<file path="config.mk">
export PLATFORM = asap7
export DESIGN_NAME = spi_device_multi
export DESIGN_NICKNAME = d
export VERILOG_FILES = /design/src/rtl/spi_pkg.sv /design/src/rtl/spi_pin_sync.sv /design/src/rtl/spi_device_multi.sv
export SDC_FILE = /design/constraint.sdc
export NUM_CORES = 1
export LEC_CHECK = 0
export ABC_AREA = 0
export BUFFER_PORTS_ARGS = -buffer_cell BUFx2_ASAP7_75t_R
export CORE_MARGIN = 2.5
export CORE_UTILIZATION = 50
export CORNER = BC
export CTS_CLUSTER_SIZE = 16
export DETAILED_ROUTE_END_ITERATION = 10
export PLACE_DENSITY = 0.72
export SYNTH_ARGS = -nofsm -noshare
export SYNTH_HDL_FRONTEND = slang
export SYNTH_SLANG_ARGS = --single-unit
</file>
<file path="constraint.sdc">
# times in ps, capacitances in fF
create_clock -name clk -period 630 [get_ports clk]
set_input_delay 31.5 -clock clk [delete_from_list [all_inputs] [get_ports clk]]
set_output_delay 31.5 -clock clk [all_outputs]
set_load 0.5 [all_outputs]
</file>
<file path="src/rtl/spi_pkg.sv">
// Shared definitions for the SPI flash-side device port.
// Lane-mode encodings plus helpers that derive per-byte edge count and
// the set of IO lanes a mode drives.
package spi_pkg;

  localparam logic [1:0] LANE_SINGLE = 2'd0;
  localparam logic [1:0] LANE_DUAL   = 2'd1;
  localparam logic [1:0] LANE_QUAD   = 2'd2;

  // Rising spi_clk edges needed to move one byte in the given lane mode.
  // The reserved encoding behaves as single.
  function automatic logic [3:0] edges_per_byte(input logic [1:0] mode);
    case (mode)
      LANE_DUAL: return 4'd4;
      LANE_QUAD: return 4'd2;
      default:   return 4'd8;
    endcase
  endfunction

  // IO lanes driven by the device when transmitting in the given mode.
  function automatic logic [3:0] lane_mask(input logic [1:0] mode);
    case (mode)
      LANE_DUAL: return 4'b0011;
      LANE_QUAD: return 4'b1111;
      default:   return 4'b0010;
    endcase
  endfunction

endpackage

</file>
<file path="src/rtl/spi_pin_sync.sv">
// Brings the asynchronous SPI pins into the clk domain.
// Every pin passes through a SYNC_STAGES-deep flop chain. spi_clk edges are
// detected on the last two stages of its chain; cs_n and the IO lanes are
// taken from their final stage, so IO data is at least as old as the edge
// it is sampled with (data is stable for half an SPI period around it).
// Ports:
//   clk, reset    system clock, synchronous active-high reset
//   spi_clk       SPI clock pin (async)
//   spi_cs_n      chip select pin, active-low (async)
//   spi_io_in     IO[3:0] pin inputs (async)
//   clk_rise      1-clk pulse on a synchronised rising spi_clk edge
//   clk_fall      1-clk pulse on a synchronised falling spi_clk edge
//   cs_active     synchronised chip select, active-high
//   io_sync       synchronised IO[3:0]
module spi_pin_sync #(
  parameter int SYNC_STAGES = 2
) (
  input  logic       clk,
  input  logic       reset,
  input  logic       spi_clk,
  input  logic       spi_cs_n,
  input  logic [3:0] spi_io_in,
  output logic       clk_rise,
  output logic       clk_fall,
  output logic       cs_active,
  output logic [3:0] io_sync
);

  logic [SYNC_STAGES-1:0]      clk_s;
  logic [SYNC_STAGES-1:0]      cs_s;
  logic [SYNC_STAGES-1:0][3:0] io_s;

  // Stage 0 is the pin-side flop; the chains reset to the idle pin levels
  // (clock low, chip deselected) so no edge is seen coming out of reset.
  always_ff @(posedge clk) begin
    if (reset) begin
      clk_s <= '0;
      cs_s  <= '1;
      io_s  <= '0;
    end else begin
      clk_s <= {clk_s[SYNC_STAGES-2:0], spi_clk};
      cs_s  <= {cs_s[SYNC_STAGES-2:0], spi_cs_n};
      io_s  <= {io_s[SYNC_STAGES-2:0], spi_io_in};
    end
  end

  assign clk_rise  = !clk_s[SYNC_STAGES-1] &&  clk_s[SYNC_STAGES-2];
  assign clk_fall  =  clk_s[SYNC_STAGES-1] && !clk_s[SYNC_STAGES-2];
  assign cs_active = !cs_s[SYNC_STAGES-1];
  assign io_sync   = io_s[SYNC_STAGES-1];

endmodule

</file>
<file path="src/rtl/spi_device_multi.sv">
// SPI flash-side device port (mode 0), single/dual/quad lanes, fully in clk.
// Receives bytes MSB first on rising spi_clk, transmits on falling spi_clk
// from a one-deep holding register, counts bytes, flags TX underrun and
// reports an idle-clock timeout to the command FSM.
// Ports:
//   clk, reset                 system clock, synchronous active-high reset
//   spi_clk, spi_cs_n          SPI pins (async)
//   spi_io_in/out/oe [3:0]     IO lane inputs, output values, output enables
//   lane_mode [1:0]            0 single, 1 dual, 2 quad, 3 single; per byte
//   tx_en                      device drives during the byte; per byte
//   rx_strobe, rx_cmd          received-byte pulse, first-byte-of-transaction pulse
//   rx_data [7:0]              last received byte
//   rx_count [COUNT_BITS-1:0]  bytes completed this transaction (saturating)
//   tx_data [7:0], tx_valid    next byte to transmit
//   tx_ready                   holding register empty
//   tx_underrun                byte boundary reached with holding register empty
//   timeout                    CS active and no falling spi_clk for 2**TIMEOUT_BITS-1 clk
//
// TX handshake: a byte transfers on any clk where tx_valid && tx_ready;
// tx_ready falls on the next clk and stays low until a byte boundary moves
// the held byte into the shift register. A boundary on the same clk as a
// transfer uses the holding register's previous contents (empty -> underrun)
// and the new byte stays held. While deselected, the holding register is
// kept empty, so bytes offered then are discarded.
module spi_device_multi
  import spi_pkg::*;
#(
  parameter int         SYNC_STAGES  = 2,
  parameter int         TIMEOUT_BITS = 4,
  parameter int         COUNT_BITS   = 16,
  parameter logic [7:0] FILL_BYTE    = 8'hFF
) (
  input  logic                  clk,
  input  logic                  reset,
  input  logic                  spi_clk,
  input  logic                  spi_cs_n,
  input  logic [3:0]            spi_io_in,
  output logic [3:0]            spi_io_out,
  output logic [3:0]            spi_io_oe,
  input  logic [1:0]            lane_mode,
  input  logic                  tx_en,
  output logic                  rx_strobe,
  output logic                  rx_cmd,
  output logic [7:0]            rx_data,
  output logic [COUNT_BITS-1:0] rx_count,
  input  logic [7:0]            tx_data,
  input  logic                  tx_valid,
  output logic                  tx_ready,
  output logic                  tx_underrun,
  output logic                  timeout
);

  logic       clk_rise;
  logic       clk_fall;
  logic       cs_active;
  logic [3:0] io_sync;

  spi_pin_sync #(
    .SYNC_STAGES(SYNC_STAGES)
  ) u_pin_sync (
    .clk      (clk),
    .reset    (reset),
    .spi_clk  (spi_clk),
    .spi_cs_n (spi_cs_n),
    .spi_io_in(spi_io_in),
    .clk_rise (clk_rise),
    .clk_fall (clk_fall),
    .cs_active(cs_active),
    .io_sync  (io_sync)
  );

  logic [2:0]              edge_cnt;    // rising edges taken in the current byte
  logic [1:0]              mode_q;      // lane mode latched for the current byte
  logic                    tx_en_q;     // tx_en latched for the current byte
  logic                    first_byte;  // no byte completed yet in this transaction
  logic [7:0]              rx_sr;
  logic [7:0]              tx_sr;
  logic [7:0]              hold_q;
  logic                    hold_full;
  logic [TIMEOUT_BITS-1:0] tmo_cnt;

  logic [1:0] lane_norm;
  logic [1:0] mode_eff;
  logic [7:0] rx_next;
  logic       last_edge;

  // On the first edge of a byte the live lane_mode applies, so the bits
  // sampled on that edge already use the new width.
  assign lane_norm = (lane_mode == 2'd3) ? LANE_SINGLE : lane_mode;
  assign mode_eff  = (edge_cnt == 3'd0) ? lane_norm : mode_q;
  assign last_edge = (({1'b0, edge_cnt} + 4'd1) == edges_per_byte(mode_eff));

  always_comb begin
    rx_next = {rx_sr[6:0], io_sync[0]};
    case (mode_eff)
      LANE_DUAL: rx_next = {rx_sr[5:0], io_sync[1:0]};
      LANE_QUAD: rx_next = {rx_sr[3:0], io_sync};
      default:   rx_next = {rx_sr[6:0], io_sync[0]};
    endcase
  end

  // Deselect is handled exactly like reset: any partial byte is dropped.
  always_ff @(posedge clk) begin
    if (reset || !cs_active) begin
      edge_cnt    <= '0;
      mode_q      <= LANE_SINGLE;
      tx_en_q     <= 1'b0;
      first_byte  <= 1'b1;
      rx_sr       <= 8'hFF;
      tx_sr       <= 8'hFF;
      hold_q      <= '0;
      hold_full   <= 1'b0;
      tmo_cnt     <= '1;
      rx_strobe   <= 1'b0;
      rx_cmd      <= 1'b0;
      rx_data     <= '0;
      rx_count    <= '0;
      tx_underrun <= 1'b0;
    end else begin
      rx_strobe   <= 1'b0;
      rx_cmd      <= 1'b0;
      tx_underrun <= 1'b0;

      if (clk_fall) begin
        tmo_cnt <= '1;
      end else if (tmo_cnt != '0) begin
        tmo_cnt <= tmo_cnt - 1'b1;
      end

      if (clk_rise) begin
        if (edge_cnt == 3'd0) begin
          mode_q  <= lane_norm;
          tx_en_q <= tx_en;
        end
        rx_sr <= rx_next;
        if (last_edge) begin
          edge_cnt   <= '0;
          rx_data    <= rx_next;
          rx_strobe  <= 1'b1;
          rx_cmd     <= first_byte;
          first_byte <= 1'b0;
          if (rx_count != '1) begin
            rx_count <= rx_count + 1'b1;
          end
        end else begin
          edge_cnt <= edge_cnt + 3'd1;
        end
      end

      if (clk_fall) begin
        if (edge_cnt == 3'd0) begin
          // Byte boundary. Before the first byte completes the host has had
          // no chance to supply data, so fill silently.
          if (first_byte) begin
            tx_sr <= FILL_BYTE;
          end else if (hold_full) begin
            tx_sr     <= hold_q;
            hold_full <= 1'b0;
          end else begin
            tx_sr       <= FILL_BYTE;
            tx_underrun <= 1'b1;
          end
        end else begin
          case (mode_q)
            LANE_DUAL: tx_sr <= {tx_sr[5:0], 2'b11};
            LANE_QUAD: tx_sr <= {tx_sr[3:0], 4'hF};
            default:   tx_sr <= {tx_sr[6:0], 1'b1};
          endcase
        end
      end

      // Only possible when empty, so it never collides with the consume above.
      if (tx_valid && !hold_full) begin
        hold_q    <= tx_data;
        hold_full <= 1'b1;
      end
    end
  end

  always_comb begin
    spi_io_out = '0;
    spi_io_oe  = '0;
    if (cs_active) begin
      case (mode_q)
        LANE_DUAL: spi_io_out[1:0] = tx_sr[7:6];
        LANE_QUAD: spi_io_out      = tx_sr[7:4];
        default:   spi_io_out[1]   = tx_sr[7];
      endcase
      if (tx_en_q) begin
        spi_io_oe = lane_mask(mode_q);
      end
    end
  end

  assign tx_ready = !hold_full;
  assign timeout  = cs_active && (tmo_cnt == '0);

endmodule

</file>
<file path="asap7_excerpts/config.mk">
# Excerpt of asap7/config.mk
# The design's config.mk overrides what is set with ?=.
export DONT_USE_CELLS          = *x1p*_ASAP7* *xp*_ASAP7*
export DONT_USE_CELLS          += SDF* ICG*
export MIN_ROUTING_LAYER       ?= M2
export MIN_CLK_ROUTING_LAYER   ?= M4
export MAX_ROUTING_LAYER       ?= M7
</file>
<file path="asap7_excerpts/tech.lef">
# Excerpt of asap7/lef/asap7_tech_1x_201209.lef
LAYER M1
  TYPE ROUTING ;
  DIRECTION VERTICAL ;
  PITCH 0.036 ;
  WIDTH 0.018 ;
END M1
LAYER M2
  TYPE ROUTING ;
  DIRECTION HORIZONTAL ;
  WIDTH 0.018 ;
  PITCH 0.045 0.036 ;
END M2
LAYER M3
  TYPE ROUTING ;
  DIRECTION VERTICAL ;
  PITCH 0.036 ;
  WIDTH 0.018 ;
END M3
LAYER M4
  TYPE ROUTING ;
  DIRECTION HORIZONTAL ;
  PITCH 0.048 ;
  WIDTH 0.024 ;
END M4
LAYER M5
  TYPE ROUTING ;
  DIRECTION VERTICAL ;
  PITCH 0.048 ;
  WIDTH 0.024 ;
END M5
LAYER M6
  TYPE ROUTING ;
  DIRECTION HORIZONTAL ;
  PITCH 0.064 ;
  WIDTH 0.032 ;
END M6
LAYER M7
  TYPE ROUTING ;
  DIRECTION VERTICAL ;
  PITCH 0.064 ;
  WIDTH 0.032 ;
  TYPE ROUTING ;
  DIRECTION VERTICAL ;
END M7
# Excerpt of asap7/lef/asap7sc7p5t_28_R_1x_220121a.lef
SITE asap7sc7p5t
  CLASS CORE ;
  SIZE 0.054 BY 0.270 ;
END asap7sc7p5t
</file>
<file path="asap7_excerpts/setRC.tcl">
# Excerpt of asap7/setRC.tcl
# kohm/um and fF/um, for estimates until the routed wires are extracted.
set_layer_rc -layer M2 -resistance 4.62311E-02 -capacitance 1.84542E-01
set_layer_rc -layer M3 -resistance 3.63251E-02 -capacitance 1.53955E-01
set_layer_rc -layer M4 -resistance 2.03083E-02 -capacitance 1.89434E-01
set_layer_rc -layer M5 -resistance 1.93005E-02 -capacitance 1.71593E-01
set_layer_rc -layer M6 -resistance 1.18619E-02 -capacitance 1.76146E-01
set_layer_rc -layer M7 -resistance 1.25311E-02 -capacitance 1.47030E-01
set_wire_rc -signal -resistance 3.23151E-02 -capacitance 1.73323E-01
set_wire_rc -clock -resistance 5.13971E-02 -capacitance 1.44549E-01
</file>
<file path="asap7_excerpts/cells.lib">
/* Parts of the Liberty data used for synthesis and timing (excerpt, values as in the source). It
   holds, for a selection of cell families, the type with the most instances after synthesis (run
   1). Some cells of the worst setup path after synthesis (run 1) are included. Delay tables are
   given for some arcs of that path, cut to the rows and columns near its slews and loads. All files
   have the units and conditions of the first. Everything else is left out. */
/* asap7/lib/NLDM/asap7sc7p5t_AO_RVT_FF_nldm_211120.lib.gz */
library (asap7sc7p5t_AO_RVT_FF_nldm_211120) {
  delay_model : table_lookup;
  capacitive_load_unit (1,ff);
  leakage_power_unit : "1pW";
  time_unit : "1ps";
  voltage_unit : "1V";
  input_threshold_pct_fall : 50;
  input_threshold_pct_rise : 50;
  nom_temperature : 0;
  nom_voltage : 0.77;
  output_threshold_pct_fall : 50;
  output_threshold_pct_rise : 50;
  slew_lower_threshold_pct_fall : 10;
  slew_lower_threshold_pct_rise : 10;
  slew_upper_threshold_pct_fall : 90;
  slew_upper_threshold_pct_rise : 90;
  operating_conditions (PVT_0P77V_0C) {
    process : 1;
    temperature : 0;
    voltage : 0.77;
  }
  cell (AO21x1_ASAP7_75t_R) {
    area : 0.08748;
    leakage_power () {
      value : 82.0151;
    }
    pin (Y) {
      direction : output;
      function : "(A1 * A2) + (B)";
    }
    pin (A1) {
      direction : input;
      capacitance : 0.620008;
    }
    pin (A2) {
      direction : input;
      capacitance : 0.634173;
    }
    pin (B) {
      direction : input;
      capacitance : 0.634463;
    }
  }
}
/* asap7/lib/NLDM/asap7sc7p5t_INVBUF_RVT_FF_nldm_220122.lib.gz */
library (asap7sc7p5t_INVBUF_RVT_FF_nldm_211120) {
  lu_table_template (delay_template_7x7_x1) {
    variable_1 : input_net_transition;
    variable_2 : total_output_net_capacitance;
  }
  cell (BUFx6f_ASAP7_75t_R) {
    area : 0.1458;
    pin (Y) {
      direction : output;
      function : "A";
      timing () {
        related_pin : "A";
        timing_sense : positive_unate;
        timing_type : combinational;
        cell_fall (delay_template_7x7_x1) {
          index_1 ("10, 20");
          index_2 ("2.88, 5.76, 11.52");
          values ( \
            "13.3651, 14.9841, 17.745", \
            "16.4406, 18.0847, 20.795" \
          );
        }
      }
    }
    pin (A) {
      direction : input;
      capacitance : 1.33316;
    }
  }
  cell (INVx1_ASAP7_75t_R) {
    area : 0.04374;
    leakage_power () {
      value : 32.6162;
    }
    pin (Y) {
      direction : output;
      function : "!A";
    }
    pin (A) {
      direction : input;
      capacitance : 0.683716;
    }
  }
}
/* asap7/lib/NLDM/asap7sc7p5t_OA_RVT_FF_nldm_211120.lib.gz */
library (asap7sc7p5t_OA_RVT_FF_nldm_211120) {
  cell (OA211x2_ASAP7_75t_R) {
    area : 0.11664;
    leakage_power () {
      value : 109.87;
    }
    pin (Y) {
      direction : output;
      function : "(A1 * B * C) + (A2 * B * C)";
    }
    pin (A1) {
      direction : input;
      capacitance : 0.541166;
    }
    pin (A2) {
      direction : input;
      capacitance : 0.570419;
    }
    pin (B) {
      direction : input;
      capacitance : 0.437017;
    }
    pin (C) {
      direction : input;
      capacitance : 0.447261;
    }
  }
}
/* asap7/lib/NLDM/asap7sc7p5t_SIMPLE_RVT_FF_nldm_211120.lib.gz */
library (asap7sc7p5t_SIMPLE_RVT_FF_nldm_250407) {
  lu_table_template (delay_template_7x7) {
    variable_1 : input_net_transition;
    variable_2 : total_output_net_capacitance;
  }
  cell (AND3x2_ASAP7_75t_R) {
    area : 0.10206;
    pin (Y) {
      direction : output;
      function : "(A * B * C)";
      timing () {
        related_pin : "B";
        timing_sense : positive_unate;
        timing_type : combinational;
        cell_rise (delay_template_7x7) {
          index_1 ("10, 20");
          index_2 ("1.44, 2.88, 5.76");
          values ( \
            "21.4611, 24.3906, 29.2467", \
            "23.4622, 26.3911, 31.2366" \
          );
        }
      }
    }
    pin (A) {
      direction : input;
      capacitance : 0.654126;
    }
    pin (B) {
      direction : input;
      capacitance : 0.612335;
    }
    pin (C) {
      direction : input;
      capacitance : 0.645518;
    }
  }
  cell (NAND2x1_ASAP7_75t_R) {
    area : 0.08748;
    cell_leakage_power : 73.0228;
    leakage_power () {
      value : 73.0228;
    }
    pin (Y) {
      direction : output;
      function : "(!A) + (!B)";
    }
    pin (A) {
      direction : input;
      capacitance : 1.07898;
    }
    pin (B) {
      direction : input;
      capacitance : 1.08055;
    }
  }
  cell (OR4x2_ASAP7_75t_R) {
    area : 0.11664;
    pin (Y) {
      direction : output;
      function : "(A) + (B) + (C) + (D)";
      timing () {
        related_pin : "A";
        timing_sense : positive_unate;
        timing_type : combinational;
        cell_fall (delay_template_7x7) {
          index_1 ("20, 40");
          index_2 ("1.44, 2.88, 5.76");
          values ( \
            "31.5545, 34.8224, 40.0703", \
            "37.1811, 40.4556, 45.665" \
          );
        }
      }
    }
    pin (A) {
      direction : input;
      capacitance : 0.656953;
    }
    pin (B) {
      direction : input;
      capacitance : 0.61397;
    }
    pin (C) {
      direction : input;
      capacitance : 0.611683;
    }
    pin (D) {
      direction : input;
      capacitance : 0.629715;
    }
  }
}
/* asap7/lib/NLDM/asap7sc7p5t_SEQ_RVT_FF_nldm_220123.lib */
library (asap7sc7p5t_SEQ_RVT_FF_nldm_220123) {
  lu_table_template (delay_template_7x7) {
    variable_1 : input_net_transition;
    variable_2 : total_output_net_capacitance;
  }
  cell (DFFHQNx1_ASAP7_75t_R) {
    area : 0.2916;
    leakage_power () {
      value : 150.698;
    }
    pin (QN) {
      direction : output;
      function : "IQN";
      timing () {
        related_pin : "CLK";
        timing_sense : non_unate;
        timing_type : rising_edge;
        cell_fall (delay_template_7x7) {
          index_1 ("5, 10, 20");
          index_2 ("2.88, 5.76");
          values ( \
            "41.5655, 50.4255", \
            "43.095, 51.954", \
            "45.8049, 54.6668" \
          );
        }
      }
    }
    pin (CLK) {
      direction : input;
      capacitance : 0.52201;
    }
    pin (D) {
      direction : input;
      capacitance : 0.62135;
    }
    ff (IQN,IQNN) {
      clocked_on : "CLK";
      next_state : "!D";
    }
  }
}
</file>
# [The excerpt's cells in the synthesized netlist (run 1)]
[synth_cell_usage] cell_type="DFFHQNx1" n=74 total_area_um2=21.578
[synth_cell_usage] cell_type="INVx1" n=62 total_area_um2=2.712
[synth_cell_usage] cell_type="OA211x2" n=41 total_area_um2=4.782
[synth_cell_usage] cell_type="AO21x1" n=39 total_area_um2=3.412
[synth_cell_usage] cell_type="NAND2x1" n=36 total_area_um2=3.149
[synth_cell_usage] cell_type="AND3x2" n=2 total_area_um2=0.204
[synth_cell_usage] cell_type="BUFx6f" n=1 total_area_um2=0.146
[synth_cell_usage] cell_type="OR4x2" n=1 total_area_um2=0.117
[synth_cell_usage] cell_type="other types (29)" n=175 total_area_um2=18.152
[synth_cell_usage] cell_type="total" n=431 total_area_um2=54.252

# [Slew, load and delay along the worst setup path after synthesis (run 1)]
# OpenSTA, ideal clock, no wires.
[synth_launch] path_kind="reg2reg" launch_clock_arrival_ps=0.0
[synth_arcs] cell_type="DFFHQNx1" pins="CLK to QN" edge_in_out="rise to fall" in_slew_ps=0.0 load_cap_fF=3.67 cell_delay_ps=42.5 out_arrival_ps=42.5
[synth_arcs] cell_type="OR4x2" pins="A to Y" edge_in_out="fall to fall" in_slew_ps=28.4 load_cap_fF=1.73 cell_delay_ps=34.6 out_arrival_ps=77.1
[synth_arcs] cell_type="OR5x1" pins="E to Y" edge_in_out="fall to fall" in_slew_ps=12.9 load_cap_fF=1.84 cell_delay_ps=37.4 out_arrival_ps=114.4
[synth_arcs] cell_type="OR5x1" pins="E to Y" edge_in_out="fall to fall" in_slew_ps=17.4 load_cap_fF=1.33 cell_delay_ps=36.1 out_arrival_ps=150.5
[synth_arcs] cell_type="BUFx6f" pins="A to Y" edge_in_out="fall to fall" in_slew_ps=15.0 load_cap_fF=6.46 cell_delay_ps=16.9 out_arrival_ps=167.4
[synth_arcs] cell_type="AND5x1" pins="E to Y" edge_in_out="fall to fall" in_slew_ps=9.1 load_cap_fF=1.08 cell_delay_ps=19.4 out_arrival_ps=186.8
[synth_arcs] cell_type="NAND2x1" pins="B to Y" edge_in_out="fall to rise" in_slew_ps=8.7 load_cap_fF=1.70 cell_delay_ps=10.2 out_arrival_ps=197.0
[synth_arcs] cell_type="AND3x2" pins="B to Y" edge_in_out="rise to rise" in_slew_ps=16.6 load_cap_fF=0.62 cell_delay_ps=21.1 out_arrival_ps=218.1
[synth_path_end] arrival_time_ps=218.1 t_required_ps=614.8 slack_ps=396.7

==> flow_metrics.py, run 1 <==
metrics = {
    "synthesis": {
        "synth_flop_cell": "DFFHQNx1",
        "syn_avg_cell_area_um2": 0.126,
        "ys_top_cells_by_area": "DFFHQNx1, OA211x2, AO21x1",
        "synth-seq-cells": 74,
        "synth_top_area_frac": 0.398,
        "synth_area_um2": 54.3,
        "synthDistinctLibCells": 37,
        "synth_commonest_cells": "DFFHQNx1, INVx1, OA211x2",
        "synth-async-reset-ratio": 0,
        "seq_area_frac_synth": 0.398,
        "synthCells": 431,
        "yosys_warnings": 1,
        "yosysTopAreaCell": "DFFHQNx1",
        "yosysMostFrequentCell": "DFFHQNx1",
        "synth_nets": 451,
    },
    "worst_setup_path": {
        "critical-path-slowest-cell": "DFFHQNx1",
        "cp_top_family": "simple AND/OR/NAND/NOR gates",
        "startpoint_type": "register",
        "crit_chain": "INVx1 > AND3x1 > OR3x1 > AO22x1 > NAND2x1 > OA211x2",
        "cp.arrival_ps": 395,
        "worstReg2RegEnd": "rx_data[0]",
        "r2r_start": "mode_q[1]",
        "path_buf_inv": 1,
        "critPathCaptureType": "register",
        "cp.required_ps": 670,
        "path_max_fanout": 28,
        "r2r_cells": 6,
        "critical_path_class": "reg2reg",
        "critical_path_depth": 6,
        "cpPeakStageDelay_ps": 90,
        "r2r_slack_ps": 275,
    },
    "grt": {
        "grt_pass1_wl_um": 1760,
        "track_usage": 0.0549,
        "grt_overflow": 0,
        "grt_util_m2": 0.124,
        "grt_use_m4": 0.0249,
        "grt_max_degree": 52,
        "grt-busiest-layer": "M2",
        "grt_util_m3": 0.102,
        "grt_pass1_vias": 3603,
    },
    "die": {
        "chipHeight_um": 15.4,
        "initial_core_util": 0.524,
        "coreArea_um2": 104,
        "num_rows": 37,
        "chipWidth_um": 15.4,
        "die-area_um2": 238,
        "pin_count": 57,
    },
    "routing": {
        "drc_errors": 0,
        "ant_nets": 0,
        "drtIter0Drc": 74,
        "totalWireLength_um": 1100,
        "vias_per_cell": 6.98,
        "avgRoutedWirePerCell_um": 1.95,
        "drt_pre_antenna_iters": 6,
        "vias": 3934,
    },
    "layout": {
        "antenna_cells": 0,
        "final_core_utilization": 0.594,
        "area_growth_pct": 13.3,
        "finalInstanceArea_um2": 61.5,
        "layout.nets": 505,
        "nFillCells": 548,
        "drive_gt1_frac": 0.337,
    },
    "run": {
        "drv_cap": 0,
    },
    "cts": {
        "cts_tree": "built",
        "htreeDepth": 3,
        "cts_max_path_buffers": 2,
        "path_clk_slew_ps": 30,
        "insertion_delay_ps": 49,
        "cts.sinks": 74,
        "numCtsBuffers": 9,
        "cts_root_buffer": "BUFx2",
        "cts_resized": 0,
    },
    "worst_hold_path": {
        "min_path_type": "in2reg",
        "hold_end": "hold_full",
        "holdCritStartpoint": "tx_valid",
        "worstHoldPathCells": 2,
    },
    "sta": {
        "hold_viol": 0,
        "finalMaxSlewViolations": 0,
        "setup_slack_ps": 275,
        "clock_skew_ps": 4.99,
        "worst_pin_slew_ps": 156,
        "finalSetupTns_ps": 0,
        "relSlewSlack": 0.511,
        "fin_crit_sh": 0.564,
        "fmax_ghz": 2.82,
        "setup_viol": 0,
        "rsz0062_at_grt": "false",
        "period_needed_ps": 355,
    },
    "placed_design": {
        "gp_congestion": 0.530,
        "placed_cell_area_um2": 58.2,
        "io_buffers": 56,
        "dp_hpwl_um": 811,
        "place_ws_ps": 279,
    },
    "pwr": {
        "power_uw": 344,
        "ir_drop_mv": 2.07,
        "power_leakage_uw": 0.0389,
        "powerDensity_mw_per_mm2": 5590,
    },
    "status": {
        "outcome": "finished clean",
    },
}
layer usage:
layer / wire (um) / vias to the layer above
M7: 0 / -
M6: 0 / 0
M5: 37 / 0
M4: 112 / 41
M3: 501 / 205
M2: 451 / 2080
M1: - / 1608
flip-flops by register name (all words and copies together), names as in the netlist, 2 cells and up:
name	flops
edge_cnt	3
hold_q	8
mode_q	2
rx_count	16
rx_data	8
rx_sr	7
tmo_cnt	4
tx_sr	8
u_pin_sync.clk_s	2
u_pin_sync.cs_s	2
u_pin_sync.io_s	4
u_pin_sync.io_sync	4
worst reg2reg max path, delay by kind of cell (launching register included):
family	cells	stage delay, ps
simple gates	3	115
compound gates	2	101
flops	1	90
buf+inv	1	42
cells in the final DEF, fill, tap and decap left out, types with 2 or more instances in the layout:
cell / netlist / layout
AND2x2: 14 / 14
AND3x1: 30 / 30
AND3x2: 2 / 2
AND4x1: 7 / 7
AND4x2: 3 / 3
AND5x1: 5 / 5
AO21x1: 39 / 39
AO221x1: 6 / 6
AOI21x1: 7 / 7
AOI221x1: 6 / 6
BUFx2: 21 / 80
BUFx24: 0 / 2
DFFHQNx1: 74 / 74
INVx1: 62 / 62
INVx3: 0 / 2
INVx5: 0 / 2
NAND2x1: 36 / 36
NOR2x1: 19 / 19
OA211x2: 41 / 41
OA21x2: 6 / 6
OAI21x1: 8 / 8
OAI22x1: 2 / 2
OR2x2: 2 / 2
OR3x1: 10 / 10
OR3x4: 2 / 2
OR4x1: 5 / 5
OR5x1: 4 / 4
XNOR2x2: 5 / 5
through the flow:
| step | hold WS (ps) | std cells |
|---|---|---|
| after CTS | 0.105 | 562 |
| after global routing | 0.528 | 564 |
| after floorplan | 30.4 | 431 |
| final | 3.57 | 564 |
| after detailed placement | 30.8 | 533 |
| after global placement | 30.5 | 533 |
worst max-delay path by stage:
stage	from	end	slack [ps]
after detailed placement	mode_q[1]	rx_data[0]	279
final	mode_q[1]	rx_data[0]	275
after global routing	mode_q[1]	rx_data[0]	263
after CTS	mode_q[1]	rx_data[0]	281
after floorplan	rx_count[7]	rx_count[8]	397
after global placement	mode_q[1]	rx_data[0]	285
power breakdown:
group          switching [uW]  total (uW)  internal [uW]
Sequential               2.42         180            178
Combinational            13.3        24.0           10.7
Clock                    71.7         139           67.7
Total                    87.4         344            256
cell type report:
type,instances,area [um2],area share
flip-flops and latches,74,21.6,0.351
clock buffers,11,1.53,0.0249
inverters,62,2.71,0.0441
multi-input cells,267,27.7,0.450
repair buffers,71,5.18,0.0842
well taps,74,2.16,0.0351
clock inverters,5,0.671,0.0109
cell families after synthesis:
group | Yosys count | synth area share
AND/OR/NAND/NOR | 143 | 0.246
AO/OA/AOI/OAI | 118 | 0.246
XOR/XNOR | 6 | 0.0177
buffers and inverters | 90 | 0.0924
flip-flops | 74 | 0.398
repair_timing:
action | in CTS | in global routing
setup buffers | 0 | 0
hold buffers | 13 | 2
hold endpoints to repair | 17 | 2
(Power assumes the default switching activity.)
==> run 2: changes to the inputs <==
clock period = 330 ps   (was 630 ps; I/O delays follow)
==> flow_metrics.py, run 2 (synthesis results as in run 1) <==
metrics = {
    "layout": {
        "top_register": "rx_count",
        "area_growth_pct": 15.9,
        "layout.nets": 533,
        "antenna_cells": 0,
        "layout_common_cells": "BUFx2, DFFHQNx1, INVx1",
        "final_core_utilization": 0.607,
        "largest_register_ffs": 16,
        "drive_gt1_frac": 0.373,
        "mostFrequentLayoutCell": "BUFx2",
    },
    "sta": {
        "period_needed_ps": 286,
        "hold_viol": 0,
        "fmax_ghz": 3.49,
        "worst_pin_slew_ps": 148,
        "setup_slack_ps": 43.6,
        "relSlewSlack": 0.537,
        "finalSetupTns_ps": 0,
        "finalMaxSlewViolations": 0,
        "clock_skew_ps": 4.57,
        "setup_viol": 0,
        "rsz0062_at_grt": "false",
        "fin_crit_sh": 0.868,
    },
    "routing": {
        "ant_nets": 0,
        "vias": 4113,
        "totalWireLength_um": 1140,
        "avgRoutedWirePerCell_um": 1.93,
        "drc_errors": 0,
        "drtIter0Drc": 102,
        "vias_per_cell": 6.95,
        "drt_pre_antenna_iters": 4,
    },
    "cts": {
        "htreeDepth": 3,
        "path_clk_slew_ps": 26,
        "cts_max_path_buffers": 2,
        "cts_resized": 0,
        "cts_tree": "built",
        "cts_root_buffer": "BUFx2",
        "insertion_delay_ps": 48,
        "numCtsBuffers": 9,
        "cts.sinks": 74,
    },
    "placed_design": {
        "gp_congestion": 0.528,
        "io_buffers": 56,
        "place_ws_ps": 49.2,
        "dp_hpwl_um": 816,
    },
    "pwr": {
        "powerDensity_mw_per_mm2": 9680,
        "ir_drop_mv": 4.51,
        "power_leakage_uw": 0.0398,
    },
    "worst_setup_path": {
        "cp.arrival_ps": 326,
        "critical_path_class": "reg2reg",
        "path_max_fanout": 28,
        "critPathCaptureType": "register",
        "cp.required_ps": 370,
        "startpoint_type": "register",
    },
    "die": {
        "pin_count": 57,
        "die-area_um2": 238,
        "chipHeight_um": 15.4,
        "chipWidth_um": 15.4,
        "num_rows": 37,
        "coreArea_um2": 104,
        "initial_core_util": 0.524,
    },
    "run": {
        "drv_cap": 0,
    },
    "status": {
        "outcome": "finished clean",
    },
    "grt": {
        "track_usage": 0.0570,
        "grt_max_degree": 52,
        "grt_overflow": 0,
        "grt_pass1_wl_um": 1820,
        "grt_pass1_vias": 3782,
    },
    "worst_hold_path": {
        "min_path_type": "in2reg",
    },
}
==> run 2: changes by cell type in the layout (fill, tap and decap cells not counted), sizes merged <==
cell | previous run | this run
CKINVDC | 1 | 0
INV | 66 | 65
BUF | 82 | 112
==> run 2: worst max-delay path: stages, from the launching register on <==
cell      delay [ps]
DFFHQNx1          64
NAND3x1           42
AND3x1            24
OR3x1             24
AO22x1            20
BUFx3             28
NAND2x1           41
OA211x2           29
==> run 2: worst paths after layout <==
| path | from | endpoint | slack [ps] | cells after the start |
|---|---|---|---|---|
| max | edge_cnt[0] | rx_data[0] | 44 | 7 |
| min | tx_en | tx_en_q | 5 | 3 |
| max reg2reg | edge_cnt[0] | rx_data[0] | 44 | 7 |
| min reg2reg | u_pin_sync.cs_s[0] | u_pin_sync.cs_s[1] | 31 | 1 |
==> run 2: final cells by class <==
class,count,area (um2)
clock inverters,3,0.248
repair buffers,99,7.28
flip-flops and latches,74,21.6
well taps,74,2.16
clock buffers,13,1.27
fillers,574,40.7
inverters,62,2.71
multi-input cells,267,27.7
==> run 2: through the flow <==
stage,instances,hold WS (ps),instance area [um2],power (uW)
after global placement,537,30.3,58.5,400
after detailed placement,537,30.4,58.5,400
after CTS,587,0.157,62.5,610
after global routing,592,1.50,62.9,624
final,592,4.66,62.9,609
after floorplan,431,18.7,54.3,393
==> run 2: where the power goes <==
group	internal (uW)	switching [uW]	total, uW
Sequential	339	3.58	343
Combinational	26.0	28.4	54.4
Clock	90.7	121	212
Total	456	153	609
==> run 2: per-layer routing <==
| layer | vias to the layer above | wire length, um | part of all wire | global-route usage |
|---|---|---|---|---|
| M1 | 1664 | - | - | - |
| M2 | 2187 | 453 | 0.40 | 0.127 |
| M3 | 221 | 543 | 0.48 | 0.109 |
| M4 | 41 | 107 | 0.094 | 0.0222 |
| M5 | 0 | 36 | 0.032 | 0.0189 |
| M6 | 0 | 0 | 0 | 0 |
| M7 | - | 0 | 0 | 0 |
==> run 2: what timing repair did <==
action	CTS	global route
setup buffers	0	0
hold endpoints to repair	21	5
setup endpoints to repair	0	0
hold buffers	34	5
==> run 3: changes to the inputs <==
CTS_CLUSTER_SIZE = 40   (was 16)
clock period = 269 ps   (was 330 ps; I/O delays follow)
==> flow_metrics.py, run 3 (synthesis results as in run 1) <==
metrics = {
    "routing": {
        "drt_pre_antenna_iters": 3,
        "drc_errors": 0,
        "avgRoutedWirePerCell_um": 1.90,
        "vias_per_cell": 6.83,
        "drtIter0Drc": 116,
        "vias": 4097,
        "totalWireLength_um": 1140,
        "ant_nets": 0,
    },
    "cts": {
        "cts.sinks": 74,
        "cts_resized": 0,
        "cts_root_buffer": "BUFx2",
        "postCtsSetupRepairBufs": 0,
        "htreeDepth": 3,
        "insertion_delay_ps": 47,
        "path_clk_slew_ps": 29,
        "numCtsBuffers": 9,
        "cts_tree": "built",
        "cts_max_path_buffers": 2,
    },
    "layout": {
        "area_growth_pct": 17.7,
        "antenna_cells": 0,
        "top_register": "rx_count",
        "layout_common_cells": "BUFx2, DFFHQNx1, INVx1",
        "drive_gt1_frac": 0.382,
        "largest_register_ffs": 16,
        "layout.nets": 541,
        "final_cells": 600,
        "mostFrequentLayoutCell": "BUFx2",
    },
    "sta": {
        "fmax_ghz": 3.89,
        "finalSetupTns_ps": 0,
        "worst_pin_slew_ps": 127,
        "finalMaxSlewViolations": 0,
        "setup_viol": 0,
        "rsz0062_at_grt": "false",
        "clock_skew_ps": 4.16,
        "fin_crit_sh": 0.955,
        "relSlewSlack": 0.604,
        "period_needed_ps": 257,
        "hold_viol": 0,
    },
    "worst_setup_path": {
        "critical_path_class": "reg2reg",
        "path_max_fanout": 10,
        "critical_path_depth": 6,
        "cp_top_family": "simple AND/OR/NAND/NOR gates",
        "path_buf_inv": 0,
        "cp.required_ps": 307,
        "critPathCaptureType": "register",
        "cp.arrival_ps": 295,
        "startpoint_type": "register",
        "r2r_slack_ps": 12,
        "setup.worst_path.end": "rx_count[8]",
        "cpMostUsedCell": "OR5x1",
        "r2r_start": "rx_count[0]",
        "cpPeakStageDelay_ps": 54,
        "r2r_cells": 6,
        "critical_path.startpoint": "rx_count[0]",
        "worstReg2RegEnd": "rx_count[8]",
        "critical-path-slowest-cell": "OR5x1",
        "crit_chain": "OR5x1 > OR5x1 > OR5x1 > AND5x1 > NAND2x1 > AND3x2",
    },
    "run": {
        "drv_cap": 0,
    },
    "pwr": {
        "power_leakage_uw": 0.0410,
        "power_uw": 777,
        "powerDensity_mw_per_mm2": 12200,
        "ir_drop_mv": 4.33,
    },
    "worst_hold_path": {
        "min_path_type": "in2reg",
    },
    "status": {
        "outcome": "finished clean",
    },
    "grt": {
        "track_usage": 0.0564,
        "grt_overflow": 0,
        "grt_pass1_wl_um": 1800,
        "grt_pass1_vias": 3664,
        "grt_max_degree": 48,
    },
    "placed_design": {
        "dp_hpwl_um": 833,
        "gp_congestion": 0.543,
        "place_inst": 544,
        "io_buffers": 56,
    },
    "die": {
        "coreArea_um2": 104,
        "die-area_um2": 238,
        "chipWidth_um": 15.4,
        "chipHeight_um": 15.4,
        "num_rows": 37,
        "pin_count": 57,
        "initial_core_util": 0.524,
    },
}
==> run 3: cell types whose count changed in the layout (fill, tap and decap cells not counted), sizes merged <==
| cell | previous run | this run |
|---|---|---|
| BUF | 112 | 121 |
| INV | 65 | 64 |
==> run 3: per-layer routing <==
layer  global-route usage  routed length (um)  part of all wire
M5                 0.0171                  33             0.029
M4                 0.0235                 102             0.090
M2                  0.128                 467              0.41
M6                      0                   0                 0
M7                      0                   0                 0
M3                  0.106                 535              0.47
==> run 3: area by class of cell <==
type                            count  area, um2
Clock buffer                       14       1.55
Sequential cell                    74       21.6
Timing Repair Buffer              107       8.02
Inverter                           62       2.71
Fill cell                         571       39.7
Tap cell                           74       2.16
Clock inverter                      2      0.175
Multi-Input combinational cell    267       27.7
==> run 3: worst register-to-register path, delay by kind of cell, from the launching register on <==
family           cells  stage delay, ps
and+or+nand+nor      6             201
DFF                  1              47
==> run 3: power by group <==
group          internal (uW)  switching, uW  total [uW]
Combinational           33.0           35.1        68.1
Clock                    139            149         288
Sequential               416           4.33         420
Total                    588            189         777
==> run 3: timing repair <==
action / 4_1_cts / 5_1_grt
hold buffers: 39 / 1
setup endpoints to repair: 0 / 0
hold endpoints to repair: 21 / 1
==> run 3: worst min path at each step <==
stage / cells past startpoint / endpoint / start / slack, ps
2_1_floorplan: 1 / u_pin_sync.clk_s[0] / spi_clk / 16
3_3_place_gp: 2 / u_pin_sync.io_s[3] / spi_io_in[3] / 27
3_5_place_dp: 2 / u_pin_sync.io_s[2] / spi_io_in[2] / 27
4_1_cts: 3 / tx_en_q / tx_en / 0.3
5_1_grt: 3 / mode_q[1] / lane_mode[1] / 3
6_report: 3 / mode_q[1] / lane_mode[1] / 5
==> run 3: metrics by stage <==
| stage | hold slack (ps) | worst slack (ps) | cell area, um2 | utilization |
|---|---|---|---|---|
| after floorplan | 15.6 | 35.7 | 54.3 | - |
| after global placement | 27.2 | 16.6 | 59.2 | 0.572 |
| final | 5.33 | 12.2 | 63.8 | 0.616 |
| after CTS | 0.300 | 14.4 | 63.8 | 0.616 |
| after detailed placement | 27.3 | 15.1 | 59.2 | 0.572 |
| after global routing | 2.54 | 6.95 | 63.8 | 0.616 |
